File: config.mk
export PLATFORM = ihp-sg13g2
export DESIGN_NAME = cdc_pulse_sync_multi
export DESIGN_NICKNAME = d
export VERILOG_FILES = /design/src/rtl/cdc_pulse_sync_multi.sv
export SDC_FILE = /design/constraint.sdc
export NUM_CORES = 1
export LEC_CHECK = 0
export ABC_AREA = 1
export BUFFER_PORTS_ARGS = -buffer_cell sg13g2_buf_2
export CAP_MARGIN = 20
export CORE_ASPECT_RATIO = 0.6
export CORE_MARGIN = 24
export CORE_UTILIZATION = 49
export CTS_CLUSTER_SIZE = 4
export DETAILED_ROUTE_END_ITERATION = 16
export PLACE_DENSITY = 0.82
export SYNTH_ARGS = -nofsm -noshare
export SYNTH_HDL_FRONTEND = slang
export SYNTH_SLANG_ARGS = --single-unit
export TNS_END_PERCENT = 5
File: constraint.sdc
create_clock -name fast_clk -period 1.14 [get_ports fast_clk]
set_clock_uncertainty 0.15 [all_clocks]
set_input_delay 0.114 -clock fast_clk [delete_from_list [all_inputs] [get_ports fast_clk]]
set_output_delay 0.114 -clock fast_clk [all_outputs]
set_load 0.1 [all_outputs]
File: src/rtl/cdc_pulse_sync_multi.sv
// Multi-channel async-level to fast_clk event synchronizer with per-channel pending-event counters.
// pulse_out follows an input change by STAGES cycles; evt_count updates one cycle after pulse_out.
module cdc_pulse_sync_multi #(
  parameter int CHANNELS = 4,
  parameter int STAGES   = 2,
  parameter int EDGE     = 0,
  parameter int CNT_W    = 4
) (
  input  logic                      fast_clk,
  input  logic                      rst_n,
  input  logic [CHANNELS-1:0]       async_in,
  output logic [CHANNELS-1:0]       pulse_out,
  output logic [CHANNELS-1:0]       evt_valid,
  input  logic [CHANNELS-1:0]       evt_ready,
  output logic [CHANNELS*CNT_W-1:0] evt_count,
  output logic [CHANNELS-1:0]       overflow,
  input  logic [CHANNELS-1:0]       ovf_clr
);

  localparam int WU_MAX = STAGES + 1;
  localparam int WU_W   = $clog2(WU_MAX + 1);
  localparam logic [CNT_W-1:0] CNT_MAX = {CNT_W{1'b1}};

  // Events are masked until the synchronizers and history flops hold real input values,
  // so an input already asserted at reset release is absorbed silently.
  logic [WU_W-1:0] wu_cnt;
  logic            warm_done;

  assign warm_done = (wu_cnt == WU_W'(WU_MAX));

  always_ff @(posedge fast_clk or negedge rst_n) begin
    if (!rst_n) begin
      wu_cnt <= '0;
    end else if (!warm_done) begin
      wu_cnt <= wu_cnt + WU_W'(1);
    end
  end

  for (genvar i = 0; i < CHANNELS; i++) begin : g_ch
    logic [STAGES-1:0] sync_ff;
    logic              hist;
    logic              sync_last;
    logic              evt_raw;
    logic              evt;
    logic [CNT_W-1:0]  cnt;
    logic              ovf;
    logic              inc;
    logic              dec;
    logic              full;

    // Plain shift chain: nothing may sit between synchronizer flops.
    always_ff @(posedge fast_clk or negedge rst_n) begin
      if (!rst_n) begin
        sync_ff <= '0;
        hist    <= 1'b0;
      end else begin
        sync_ff <= {sync_ff[STAGES-2:0], async_in[i]};
        hist    <= sync_ff[STAGES-1];
      end
    end

    assign sync_last = sync_ff[STAGES-1];

    if (EDGE == 0) begin : g_rise
      assign evt_raw = sync_last & ~hist;
    end else if (EDGE == 1) begin : g_fall
      assign evt_raw = ~sync_last & hist;
    end else begin : g_both
      assign evt_raw = sync_last ^ hist;
    end

    assign evt  = evt_raw & warm_done;
    assign inc  = evt;
    assign dec  = (cnt != '0) & evt_ready[i];
    assign full = (cnt == CNT_MAX);

    always_ff @(posedge fast_clk or negedge rst_n) begin
      if (!rst_n) begin
        cnt <= '0;
        ovf <= 1'b0;
      end else begin
        if (inc && !dec && !full) begin
          cnt <= cnt + CNT_W'(1);
        end else if (dec && !inc) begin
          cnt <= cnt - CNT_W'(1);
        end
        // A lost event outranks a same-cycle clear.
        if (inc && !dec && full) begin
          ovf <= 1'b1;
        end else if (ovf_clr[i]) begin
          ovf <= 1'b0;
        end
      end
    end

    assign pulse_out[i]                  = evt;
    assign evt_valid[i]                  = (cnt != '0);
    assign evt_count[i*CNT_W +: CNT_W]   = cnt;
    assign overflow[i]                   = ovf;
  end

endmodule

After elaboration in Yosys (flattened, before gate mapping)
Cells that the tools add are included.
- bits of input ports: 14
- word-level logic and storage cells: 103
- register bits: 34
- output and inout port bits: 28
- add/sub/neg operators: 9
- equality and inequality tests: 5
- reductions and logical operators: 40
- bitwise operators: 16
- mux-type cells: 16
- operators by type and width (operator ; number):
    $mux 4 ; 8
    $add 4x1->4 const B ; 4
    $eq 4x4->1 const B ; 4
    $logic_and 1x1->1 ; 16
    $reduce_bool 2->1 ; 8
    $reduce_bool 4->1 ; 4
    $sub 4x1->4 const B ; 4
    $and 1x1->1 ; 12
    $logic_not 1->1 ; 12
    $mux 1 ; 8
    $not 1->1 ; 4
    $add 2x1->2 const B ; 1
    $eq 2x2->1 const B ; 1

Depth between registers and ports, before layout
Gate-level depths: netlist of run 1.
- word-level depth: 7
- mapped depth: 11
- mapped depth without buffers: 11

Least setup slack after synthesis of run 1
Ideal clock, no wire load.
- path type: reg2reg
- from: reg g_ch[0].cnt[0]
- to: reg g_ch[0].cnt[3]
- slack: -0.867 ns
- required time: 0.870 ns
- library setup time: 0.120 ns
- arrival time: 1.737 ns
- period minus slack after synthesis: 2.007 ns
- cell stages (with the launch flop): 12
- path buffers: 0
- path through: dfrbpq_1 nor2_1 nand2_1 nand2_1 nand3_1 nand2_1 o21ai_1 nand2_2 nand2_1 nand2_1 nand3_1 nand2_1
- cells in the longest elaborated chain, start to end: 6
- elaborated cells between the ends (all ways): 13
- those cells by class: 2 x add/sub; 1 x eq/ne; 2 x mux; 1 x bitwise; 7 x reduce/logical
- ends and longest elaborated chain (item ; line ; source):
    start: declaration ; 45 ; logic [CNT_W-1:0] cnt;
    start signal: assignment ; 83 ; cnt <= cnt + CNT_W'(1);
    start signal: assignment ; 85 ; cnt <= cnt - CNT_W'(1);
    $reduce_bool 4->1 (*) ; -- ;
    net evt_valid[0] ; 13 ; output logic [CHANNELS-1:0] evt_valid,
    $and 1x1->1 (*) ; 74 ; assign dec = (cnt != '0) & evt_ready[i];
    $logic_not 1->1 ; 82 ; if (inc && !dec && !full) begin
    $logic_and 1x1->1 (2 in a row) ; 82 ;
    $mux 4 / $reduce_bool 2->1 (equally long branches) ; -- ;
The timed path passes the listed nets; every way through them passes the cells marked *. The select of a mux whose other input is x is not followed.
A chain may end at the register's enable or synchronous reset.

Final worst setup path of run 1
- from: reg wu_cnt[0]
- to: reg g_ch[0].cnt[3]
- cells in the longest elaborated chain, start to end: 5
- elaborated cells between the ends (all ways): 8
- those cells by class: 1 x eq/ne; 1 x mux; 1 x bitwise; 5 x reduce/logical
- ends and longest elaborated chain (item ; line ; source):
    start: declaration ; 26 ; logic [WU_W-1:0] wu_cnt;
    start signal: assignment ; 35 ; wu_cnt <= wu_cnt + WU_W'(1);
    $eq 2x2->1 (*) ; 29 ; assign warm_done = (wu_cnt == WU_W'(WU_MAX));
    $and 1x1->1 (*) ; 72 ; assign evt = evt_raw & warm_done;
    $logic_and 1x1->1 / $logic_not 1->1 (equally long branches) ; 82, 84 ;
    $logic_and 1x1->1 (on tied branches) ; 82, 84 ;
    $mux 4 / $reduce_bool 2->1 (equally long branches) ; -- ;
Every way passes the cells marked *; elsewhere a longest branch is shown, timed or not.

==> impl_metrics.env, run 1 <==
export IMPL_status="complete, but fails checks"
export IMPL_violations="negative setup slack"
export IMPL_seq_area_frac_synth=0.525
export IMPL_synth_top_area_share=0.525
export IMPL_synth_top_cells_by_area="dfrbpq_1 52%, nand2_1 13%, o21ai_1 7.7%, inv_1 4.3%, nand3_1 3.4%"
export IMPL_hold_class="reg -> reg"
export IMPL_dr_wl_metal4_um=278
export IMPL_initial_utilization=0.540
export IMPL_post_synth_top_count_cell="nand2_1"
export IMPL_clk_pin_slew_worst_paths_ns=0.04
export IMPL_syn_area_um2=3180
export IMPL_die_area_um2=16800
export IMPL_syn_num_nets=232
export IMPL_antenna_found_initial=0
export IMPL_grt_pass1_wl_um=10500
export IMPL_max_freq_mhz=734
export IMPL_tightest_slew_ns=0.224
export IMPL_core_um2=5880
export IMPL_setup_ws_ns=-0.222
export IMPL_grt_max_degree=9
export IMPL_grt_total_usage=0.0548
export IMPL_arrival_ns=1.31
export IMPL_finalNetCount=358
export IMPL_clk_latency_ns=0.22
export IMPL_wl_metal3_um=3030
export IMPL_critical_path_slowest_cell="dfrbpq_2"
export IMPL_ios=42
export IMPL_synth_cells=218
export IMPL_path_common_cell="nand3_1"
export IMPL_drv_cap=0
export IMPL_antenna_cells=0
export IMPL_ys_ff_latch=34
export IMPL_htree_levels=3
export IMPL_start_kind="register"
export IMPL_layout_drive_gt1_share=0.370
export IMPL_synth_largest_area_cell="dfrbpq_1"
export IMPL_dr_pass1_iters=4
export IMPL_critPathMaxStageDelay_ns=0.19
export IMPL_cp_required_ns=1.09
export IMPL_fin_crit_ns=1.36
export IMPL_gr_total_overflow=0
export IMPL_slew_headroom=0.911
export IMPL_synth_cell_types=16
export IMPL_end_kind="register"
export IMPL_root_buffer="buf_4"
export IMPL_antenna_left=0
export IMPL_syn2layout_area_growth_pct=45.1
export IMPL_vias=1813
export IMPL_cp_cell_sequence="nand2_2 -> nor3_2 -> nand3_1 -> buf_4 -> buf_4 -> a21oi_2 -> nand2_2 -> nand3_1 -> nand3_1 -> nand2_1"
export IMPL_crit_fanout=4
export IMPL_metal2_length_um=3630
export IMPL_row_count=15
export IMPL_drv_slew=0
export IMPL_finalSetupViolations=20
export IMPL_cts_tree="built"
export IMPL_port_buffers=41
export IMPL_hold_viol=0
export IMPL_wirelength_um=6950
export IMPL_via_per_inst=5.19
export IMPL_yosysWarnings=1
export IMPL_hold_ws_ns=0.0455
export IMPL_fin_util=0.784
export IMPL_pre_cts_slack_ns=-0.186
export IMPL_crit_type="reg -> reg"
export IMPL_p_leak_nw=117
export IMPL_peakVddDrop_mv=13.5
export IMPL_syn_avg_cell_area_um2=14.6
export IMPL_finalPower_w=0.00585
export IMPL_drtIter0Drc=130
export IMPL_powerDensity_nw_per_um2=1270
export IMPL_die_h_um=110
export IMPL_first_global_vias=1752
export IMPL_wl_per_cell_um=19.9
export IMPL_drv_fanout=0
export IMPL_cts_buffer_depth=2
export IMPL_drc_errors=0
export IMPL_die_x_um=152
export IMPL_path_buf_inv=2
export IMPL_place_congestion=0.540
export IMPL_cp_top_family="simple AND/OR/NAND/NOR gates"
export IMPL_yosys_most_used_dff="dfrbpq_1"
export IMPL_cts_buffers=9
export IMPL_fin_crit_sh=1.19
export IMPL_cts_sinks=34
export IMPL_dpl_hpwl_um=5230
export IMPL_num_tap_cells=0
export IMPL_synth_common_cells="55 x nand2_1, 34 x dfrbpq_1, 27 x o21ai_1"
export IMPL_rsz0062_at_grt="true"
[logic make-up (layout without fill, tap and decap cells)]
kind of cell	after synthesis	in the layout	synth area share
xor+xnor	4	4	0.0183
compound gates	38	38	0.110
simple gates	109	109	0.286
flops	34	34	0.525
buf+inv	33	164	0.0611
[final timing paths]
path / start / end / slack, ns / cells after the start
min: g_ch[2].sync_ff[0] / g_ch[2].sync_ff[1] / 0.05 / 0
max: wu_cnt[0] / g_ch[0].cnt[3] / -0.22 / 10
min in group asynchronous: rst_n / wu_cnt[0] / 0.36 / 2
max reg2reg: wu_cnt[0] / g_ch[0].cnt[3] / -0.22 / 10
min reg2reg: g_ch[2].sync_ff[0] / g_ch[2].sync_ff[1] / 0.05 / 0
max in group asynchronous: rst_n / g_ch[3].hist / 0.20 / 3
[layout by cell type, fill, tap and decap left out, drive strengths merged]
cell and instances:
dlygate4sd3 9, nor2b 4, nand2b 8, nor3 4, o21ai 27, nand2 60
nand3 12, inv 31, buf 124, or2 7, a21oi 11, xnor2 4
nor2 14, dfrbpq 34
[stage by stage]
stage                     TNS [ns]  area, um2  instances
final                        -2.61       4610        349
after global routing         -4.15       4610        349
after CTS                    -1.88       4510        343
after detailed placement     -1.76       4110        318
after global placement       -1.12       4110        318
after floorplan              -6.68       3290        218
[area by class of cell]
type                            count  area [um2]
Clock buffer                       10         138
Clock inverter                      6        32.7
Fill cell                         246        1270
Inverter                           25         142
Multi-Input combinational cell    151        1450
Sequential cell                    34        1700
Timing Repair Buffer              123        1150
[where the power goes]
group	internal, W	total [W]	switching (W)
clock network	0.000315	0.000601	0.000286
logic	0.000866	0.00301	0.00215
registers	0.00207	0.00224	0.000168
[what timing repair did]
item | 4_1_cts | 5_1_grt
hold buffers | 9 | 0
endpoints found under the setup margin | 19 | 20
pin swaps | 3 | 10
resized for setup | 17 | 15
setup buffers | 0 | 6
endpoints found under the hold margin | 11 | 0
[state kept, by name, summed over array words and instances, names as in the netlist]
name and count:
g_ch.hist 4, g_ch.ovf 4, g_ch.sync_ff 8, wu_cnt 2, g_ch.cnt 16
[layer usage]
layer   vias up  GRT usage  share of wire
Metal1      970          -              -
Metal2      782      0.132           0.52
Metal3       59     0.0919           0.44
Metal4        2          0          0.040
Metal5        -          0        0.00029
Note: power is estimated with default switching activity, not from simulation.
==> run 2, diff against run 1 <==
==> constraint.sdc (replaced) <==
create_clock -name fast_clk -period 1.2 [get_ports fast_clk]
set_clock_uncertainty 0.15 [all_clocks]
set_input_delay 0.12 -clock fast_clk [delete_from_list [all_inputs] [get_ports fast_clk]]
set_output_delay 0.12 -clock fast_clk [all_outputs]
set_load 0.1 [all_outputs]
==> run 2 against run 1 <==
Net effect: the flow still finishes with violations (negative setup slack); sequential cell count unchanged; critical path depth up 1; via count decreased by 5.7%; non-clock buffer count fell by 10; wire length fell by 5.0%; global-route usage about the same; power shrank 7.0%; maximum frequency down 0.68%; hold slack got worse by 0.00094 ns; worst setup slack better by 0.051 ns; critical endpoint is now g_ch[1].cnt[3]; largest power group unchanged.
==> impl_metrics.env, run 2 (synthesis gave the netlist of run 1 again) <==
export IMPL_die_x_um=152
export IMPL_crit_fanout=4
export IMPL_cts_buffers=9
export IMPL_drv_slew=0
export IMPL_wirelength_um=6600
export IMPL_max_freq_mhz=729
export IMPL_clk_latency_ns=0.22
export IMPL_cts_sinks=34
export IMPL_final_cells=338
export IMPL_status="complete, but fails checks"
export IMPL_powerDensity_nw_per_um2=1210
export IMPL_critical_path_slowest_cell="dfrbpq_2"
export IMPL_arrival_ns=1.32
export IMPL_reg_top3="g_ch.cnt x16, g_ch.sync_ff x8"
export IMPL_place_congestion=0.539
export IMPL_num_tap_cells=0
export IMPL_vias=1710
export IMPL_port_buffers=41
export IMPL_dpl_hpwl_um=5220
export IMPL_dr_pass1_iters=4
export IMPL_min_delay_path_depth=0
export IMPL_root_buffer="buf_4"
export IMPL_violations="negative setup slack"
export IMPL_fin_crit_ns=1.37
export IMPL_p_leak_nw=124
export IMPL_antenna_found_initial=0
export IMPL_pre_cts_slack_ns=-0.185
export IMPL_initial_utilization=0.540
export IMPL_path_common_cell="nand2_1"
export IMPL_drtIter0Drc=68
export IMPL_antenna_left=0
export IMPL_hold_viol=0
export IMPL_largest_register_ffs=16
export IMPL_first_global_vias=1772
export IMPL_dr_wl_metal4_um=86
export IMPL_htree_levels=3
export IMPL_end_kind="register"
export IMPL_grt_max_degree=9
export IMPL_most_common_layout_cells="57 x buf_1, 41 x buf_2, 40 x nand2_1"
export IMPL_die_h_um=110
export IMPL_drc_errors=0
export IMPL_fin_crit_sh=1.14
export IMPL_finalSetupViolations=18
export IMPL_row_count=15
export IMPL_grt_total_usage=0.0553
export IMPL_core_um2=5880
export IMPL_hold_class="reg -> reg"
export IMPL_rsz0062_at_grt="true"
export IMPL_cts_tree="built"
export IMPL_top_register="g_ch.cnt"
export IMPL_critPathMaxStageDelay_ns=0.20
export IMPL_cts_buffer_depth=2
export IMPL_cp_cell_sequence="nand2_2 -> buf_1 -> nor3_2 -> nand3_1 -> buf_1 -> a21oi_2 -> nand2_2 -> nand2_1 -> nand2_1 -> nand3_1 -> nand2_1"
export IMPL_finalPower_w=0.00544
export IMPL_mostFrequentLayoutCell="buf_1"
export IMPL_antenna_cells=0
export IMPL_cp_required_ns=1.15
export IMPL_metal2_length_um=3560
export IMPL_clk_pin_slew_worst_paths_ns=0.04
export IMPL_fillCellCount=244
export IMPL_wl_metal3_um=2960
export IMPL_ff2ff_path_depth=11
export IMPL_finalNetCount=348
export IMPL_drv_cap=0
export IMPL_grt_pass1_wl_um=10500
export IMPL_start_kind="register"
export IMPL_peakVddDrop_mv=11.8
export IMPL_drv_fanout=0
export IMPL_gr_total_overflow=0
export IMPL_via_per_inst=5.06
export IMPL_dpl_cell_count=306
export IMPL_ios=42
export IMPL_tightest_slew_ns=0.230
export IMPL_syn2layout_area_growth_pct=41.2
export IMPL_layout_drive_gt1_share=0.343
export IMPL_crit_type="reg -> reg"
export IMPL_die_area_um2=16800
export IMPL_slew_headroom=0.908
export IMPL_setup_ws_ns=-0.171
export IMPL_wl_per_cell_um=19.5
==> run 2: changes by cell type in the layout (fill, tap and decap cells not counted), sizes merged <==
cell  previous run  this run
buf            124       113
==> run 2: path summary, 6_finish.rpt <==
check | start | endpoint | slack [ns]
worst max-delay path | wu_cnt[0] | g_ch[1].cnt[3] | -0.17
worst min-delay path | g_ch[3].sync_ff[0] | g_ch[3].sync_ff[1] | 0.04
worst max register to register | wu_cnt[0] | g_ch[1].cnt[3] | -0.17
worst min register to register | g_ch[3].sync_ff[0] | g_ch[3].sync_ff[1] | 0.04
max in group asynchronous | rst_n | g_ch[0].cnt[3] | 0.26
min in group asynchronous | rst_n | g_ch[3].hist | 0.34
==> run 2: report_power, final <==
group          switching (W)  internal (W)
logic                0.00198      0.000759
clock network       0.000274      0.000289
registers           0.000170       0.00196
total                0.00243       0.00301
==> run 2: what timing repair did <==
action                     CTS  global route
pin swaps                    8             6
hold endpoints to repair    10             0
setup endpoints to repair   20            20
gates resized for setup     19             3
setup buffers                3             5
hold buffers                 9             0
==> run 2: area by class of cell <==
type	instances	area, um2	area share
clock buffer	9	131	0.0291
clock inverter	6	32.7	0.00728
inverter	25	138	0.0308
multi-input combinational	151	1430	0.319
sequential	34	1700	0.378
timing repair buffer	113	1060	0.236
==> run 2: worst max-delay path: cells and delay by family, from the launching register on <==
kind / cells / cell delay, ns
AND/OR/NAND/NOR: 8 / 0.63
buffers and inverters: 2 / 0.21
flip-flops: 1 / 0.20
AO/OA/AOI/OAI: 1 / 0.08
==> run 2: per-layer routing <==
metal / share of wire / GRT usage
Metal5: 0 / 0
Metal4: 0.013 / 0
Metal3: 0.45 / 0.0956
Metal2: 0.54 / 0.129
==> run 2: through the flow <==
step	hold slack [ns]	instance area, um2	setup TNS [ns]	utilization
CTS	0.0446	4440	-1.29	0.755
finish	0.0445	4480	-1.43	0.763
global route	0.0508	4480	-3.24	0.763
floorplan	0.00223	3290	-5.48	-
detailed placement	0.0342	4010	-1.48	0.683
global placement	0.0347	4010	-0.418	0.683
==> run 3, diff against run 2 <==
--- a/config.mk
+++ b/config.mk
@@ -10,10 +10,10 @@
 export CAP_MARGIN = 20
 export CORE_ASPECT_RATIO = 0.6
 export CORE_MARGIN = 24
-export CORE_UTILIZATION = 49
+export CORE_UTILIZATION = 45
 export CTS_CLUSTER_SIZE = 4
 export DETAILED_ROUTE_END_ITERATION = 16
-export PLACE_DENSITY = 0.82
+export PLACE_DENSITY = 0.77
 export SYNTH_ARGS = -nofsm -noshare
 export SYNTH_HDL_FRONTEND = slang
 export SYNTH_SLANG_ARGS = --single-unit
==> run 3 against run 2 <==
Net effect: the run still ends with negative setup slack unresolved; global-route usage is 0.23 points lower; register-to-register slack about the same; maximum frequency is 0.14% lower; core utilization shrank 5.1 points; count of clock-buffer cells in the layout grew 1; wire length decreased by 1.2%; sequential power about the same; cell area rose by 3.7%; power rose by 1.8%; final cell count is 3.0% higher; critical endpoint is now g_ch[0].cnt[3]; largest cell class unchanged.
==> impl_metrics.env, run 3 (synthesis gave the netlist of run 1 again) <==
export IMPL_powerDensity_nw_per_um2=1190
export IMPL_arrival_ns=1.33
export IMPL_mostFrequentLayoutCell="buf_1"
export IMPL_die_h_um=113
export IMPL_vias=1722
export IMPL_seqCellArea_um2=1700
export IMPL_worst_r2r_setup_slack_ns=-0.17
export IMPL_top_register="g_ch.cnt"
export IMPL_finalNetCount=357
export IMPL_htree_levels=3
export IMPL_status="complete, but fails checks"
export IMPL_hold_viol=0
export IMPL_fin_util=0.712
export IMPL_wirelength_um=6520
export IMPL_cp_required_ns=1.16
export IMPL_core_um2=6530
export IMPL_drtIter0Drc=64
export IMPL_hold_class="reg -> reg"
export IMPL_die_x_um=156
export IMPL_crit_fanout=5
export IMPL_die_area_um2=17700
export IMPL_cts_tree="built"
export IMPL_wl_metal3_um=3140
export IMPL_drv_cap=0
export IMPL_most_common_layout_cells="53 x buf_1, 51 x buf_2, 33 x nand2_1"
export IMPL_tns_ns=-1.47
export IMPL_multiInputGateArea_um2=1460
export IMPL_drc_errors=0
export IMPL_violations="negative setup slack"
export IMPL_initial_utilization=0.486
export IMPL_dr_pass1_iters=4
export IMPL_finalSetupViolations=16
export IMPL_gr_total_overflow=0
export IMPL_syn2layout_area_growth_pct=46.5
export IMPL_crit_type="reg -> reg"
export IMPL_num_tap_cells=0
export IMPL_port_buffers=41
export IMPL_clk_latency_ns=0.22
export IMPL_root_buffer="buf_4"
export IMPL_antenna_cells=0
export IMPL_tightest_slew_ns=0.221
export IMPL_first_global_vias=1817
export IMPL_place_congestion=0.546
export IMPL_drv_fanout=0
export IMPL_grt_pass1_wl_um=10500
export IMPL_fin_crit_ns=1.37
export IMPL_ios=42
export IMPL_setup_ws_ns=-0.173
export IMPL_metal2_length_um=3370
export IMPL_max_freq_mhz=728
export IMPL_start_kind="register"
export IMPL_cts_buffers=9
export IMPL_dpl_hpwl_um=5120
export IMPL_peakVddDrop_mv=13.8
export IMPL_end_kind="register"
export IMPL_fin_crit_sh=1.14
export IMPL_dr_wl_metal4_um=20
export IMPL_row_count=16
export IMPL_layout_drive_gt1_share=0.397
export IMPL_p_leak_nw=147
export IMPL_antenna_found_initial=0
export IMPL_slew_headroom=0.912
export IMPL_antenna_left=0
export IMPL_drv_slew=0
export IMPL_via_per_inst=4.95
export IMPL_wl_per_cell_um=18.7
export IMPL_cts_buffer_depth=2
export IMPL_cts_sinks=34
export IMPL_clk_pin_slew_worst_paths_ns=0.04
export IMPL_largest_register_ffs=16
export IMPL_rsz0062_at_grt="true"
export IMPL_fillCellCount=336
export IMPL_grt_total_usage=0.0529
export IMPL_grt_max_degree=9
export IMPL_reg_top3="g_ch.cnt x16, g_ch.sync_ff x8"
run 3: cell types whose count changed in the layout (fill, tap and decap cells not counted), sizes merged:
cell,change
buf,+10
run 3: layer usage:
metal | vias to the layer above | part of all wire | global-route usage
Metal1 | 965 | - | -
Metal2 | 749 | 0.52 | 0.115
Metal3 | 8 | 0.48 | 0.0978
Metal4 | 0 | 0.0031 | 0
Metal5 | - | 0 | 0
run 3: where the power goes:
part           total, W  internal [W]  switching (W)
logic           0.00285      0.000831        0.00201
clock network  0.000577      0.000299       0.000278
registers       0.00212       0.00196       0.000152
run 3: stage by stage:
stage	cells	hold WS, ns	power [W]	cell area (um2)	setup WS, ns
3_5_place_dp	312	0.0348	0.00481	4060	-0.152
2_1_floorplan	218	0.00223	0.00413	3290	-0.406
6_report	348	0.0452	0.00554	4650	-0.173
3_3_place_gp	312	0.0352	0.00477	4060	-0.113
5_1_grt	348	0.0526	0.00586	4650	-0.251
4_1_cts	341	0.0437	0.00548	4520	-0.133
run 3: worst paths after layout:
kind | from | end | cells after the start
min reg2reg | g_ch[3].sync_ff[0] | g_ch[3].sync_ff[1] | 0
min | g_ch[3].sync_ff[0] | g_ch[3].sync_ff[1] | 0
min in group asynchronous | rst_n | g_ch[1].hist | 2
max in group asynchronous | rst_n | g_ch[2].hist | 4
max reg2reg | wu_cnt[1] | g_ch[0].cnt[3] | 11
max | wu_cnt[1] | g_ch[0].cnt[3] | 11
run 3: cell type report:
| type | instances | share of cell area |
|---|---|---|
| Timing Repair Buffer | 122 | 0.255 |
| Inverter | 25 | 0.0297 |
| Multi-Input combinational cell | 151 | 0.314 |
| Clock buffer | 10 | 0.0297 |
| Sequential cell | 34 | 0.365 |
| Clock inverter | 6 | 0.00702 |
run 3: repair_timing:
action	4_1_cts	5_1_grt
hold endpoints to repair	10	0
setup buffers	4	7
gates resized for setup	23	20
hold buffers	9	0
endpoints found under the setup margin	19	20
gates cloned	0	0
pin swaps	13	11
run 3: worst max-delay path, stage by stage (launching register included):
cell and delay [ns]:
dfrbpq_1 0.19, nand2_2 0.10, buf_1 0.10, nor3_2 0.13, nand3_1 0.11, buf_4 0.10, buf_1 0.08, a21oi_2 0.07
inv_1 0.05, nand3_1 0.05, nand3_1 0.08, nand2_1 0.04
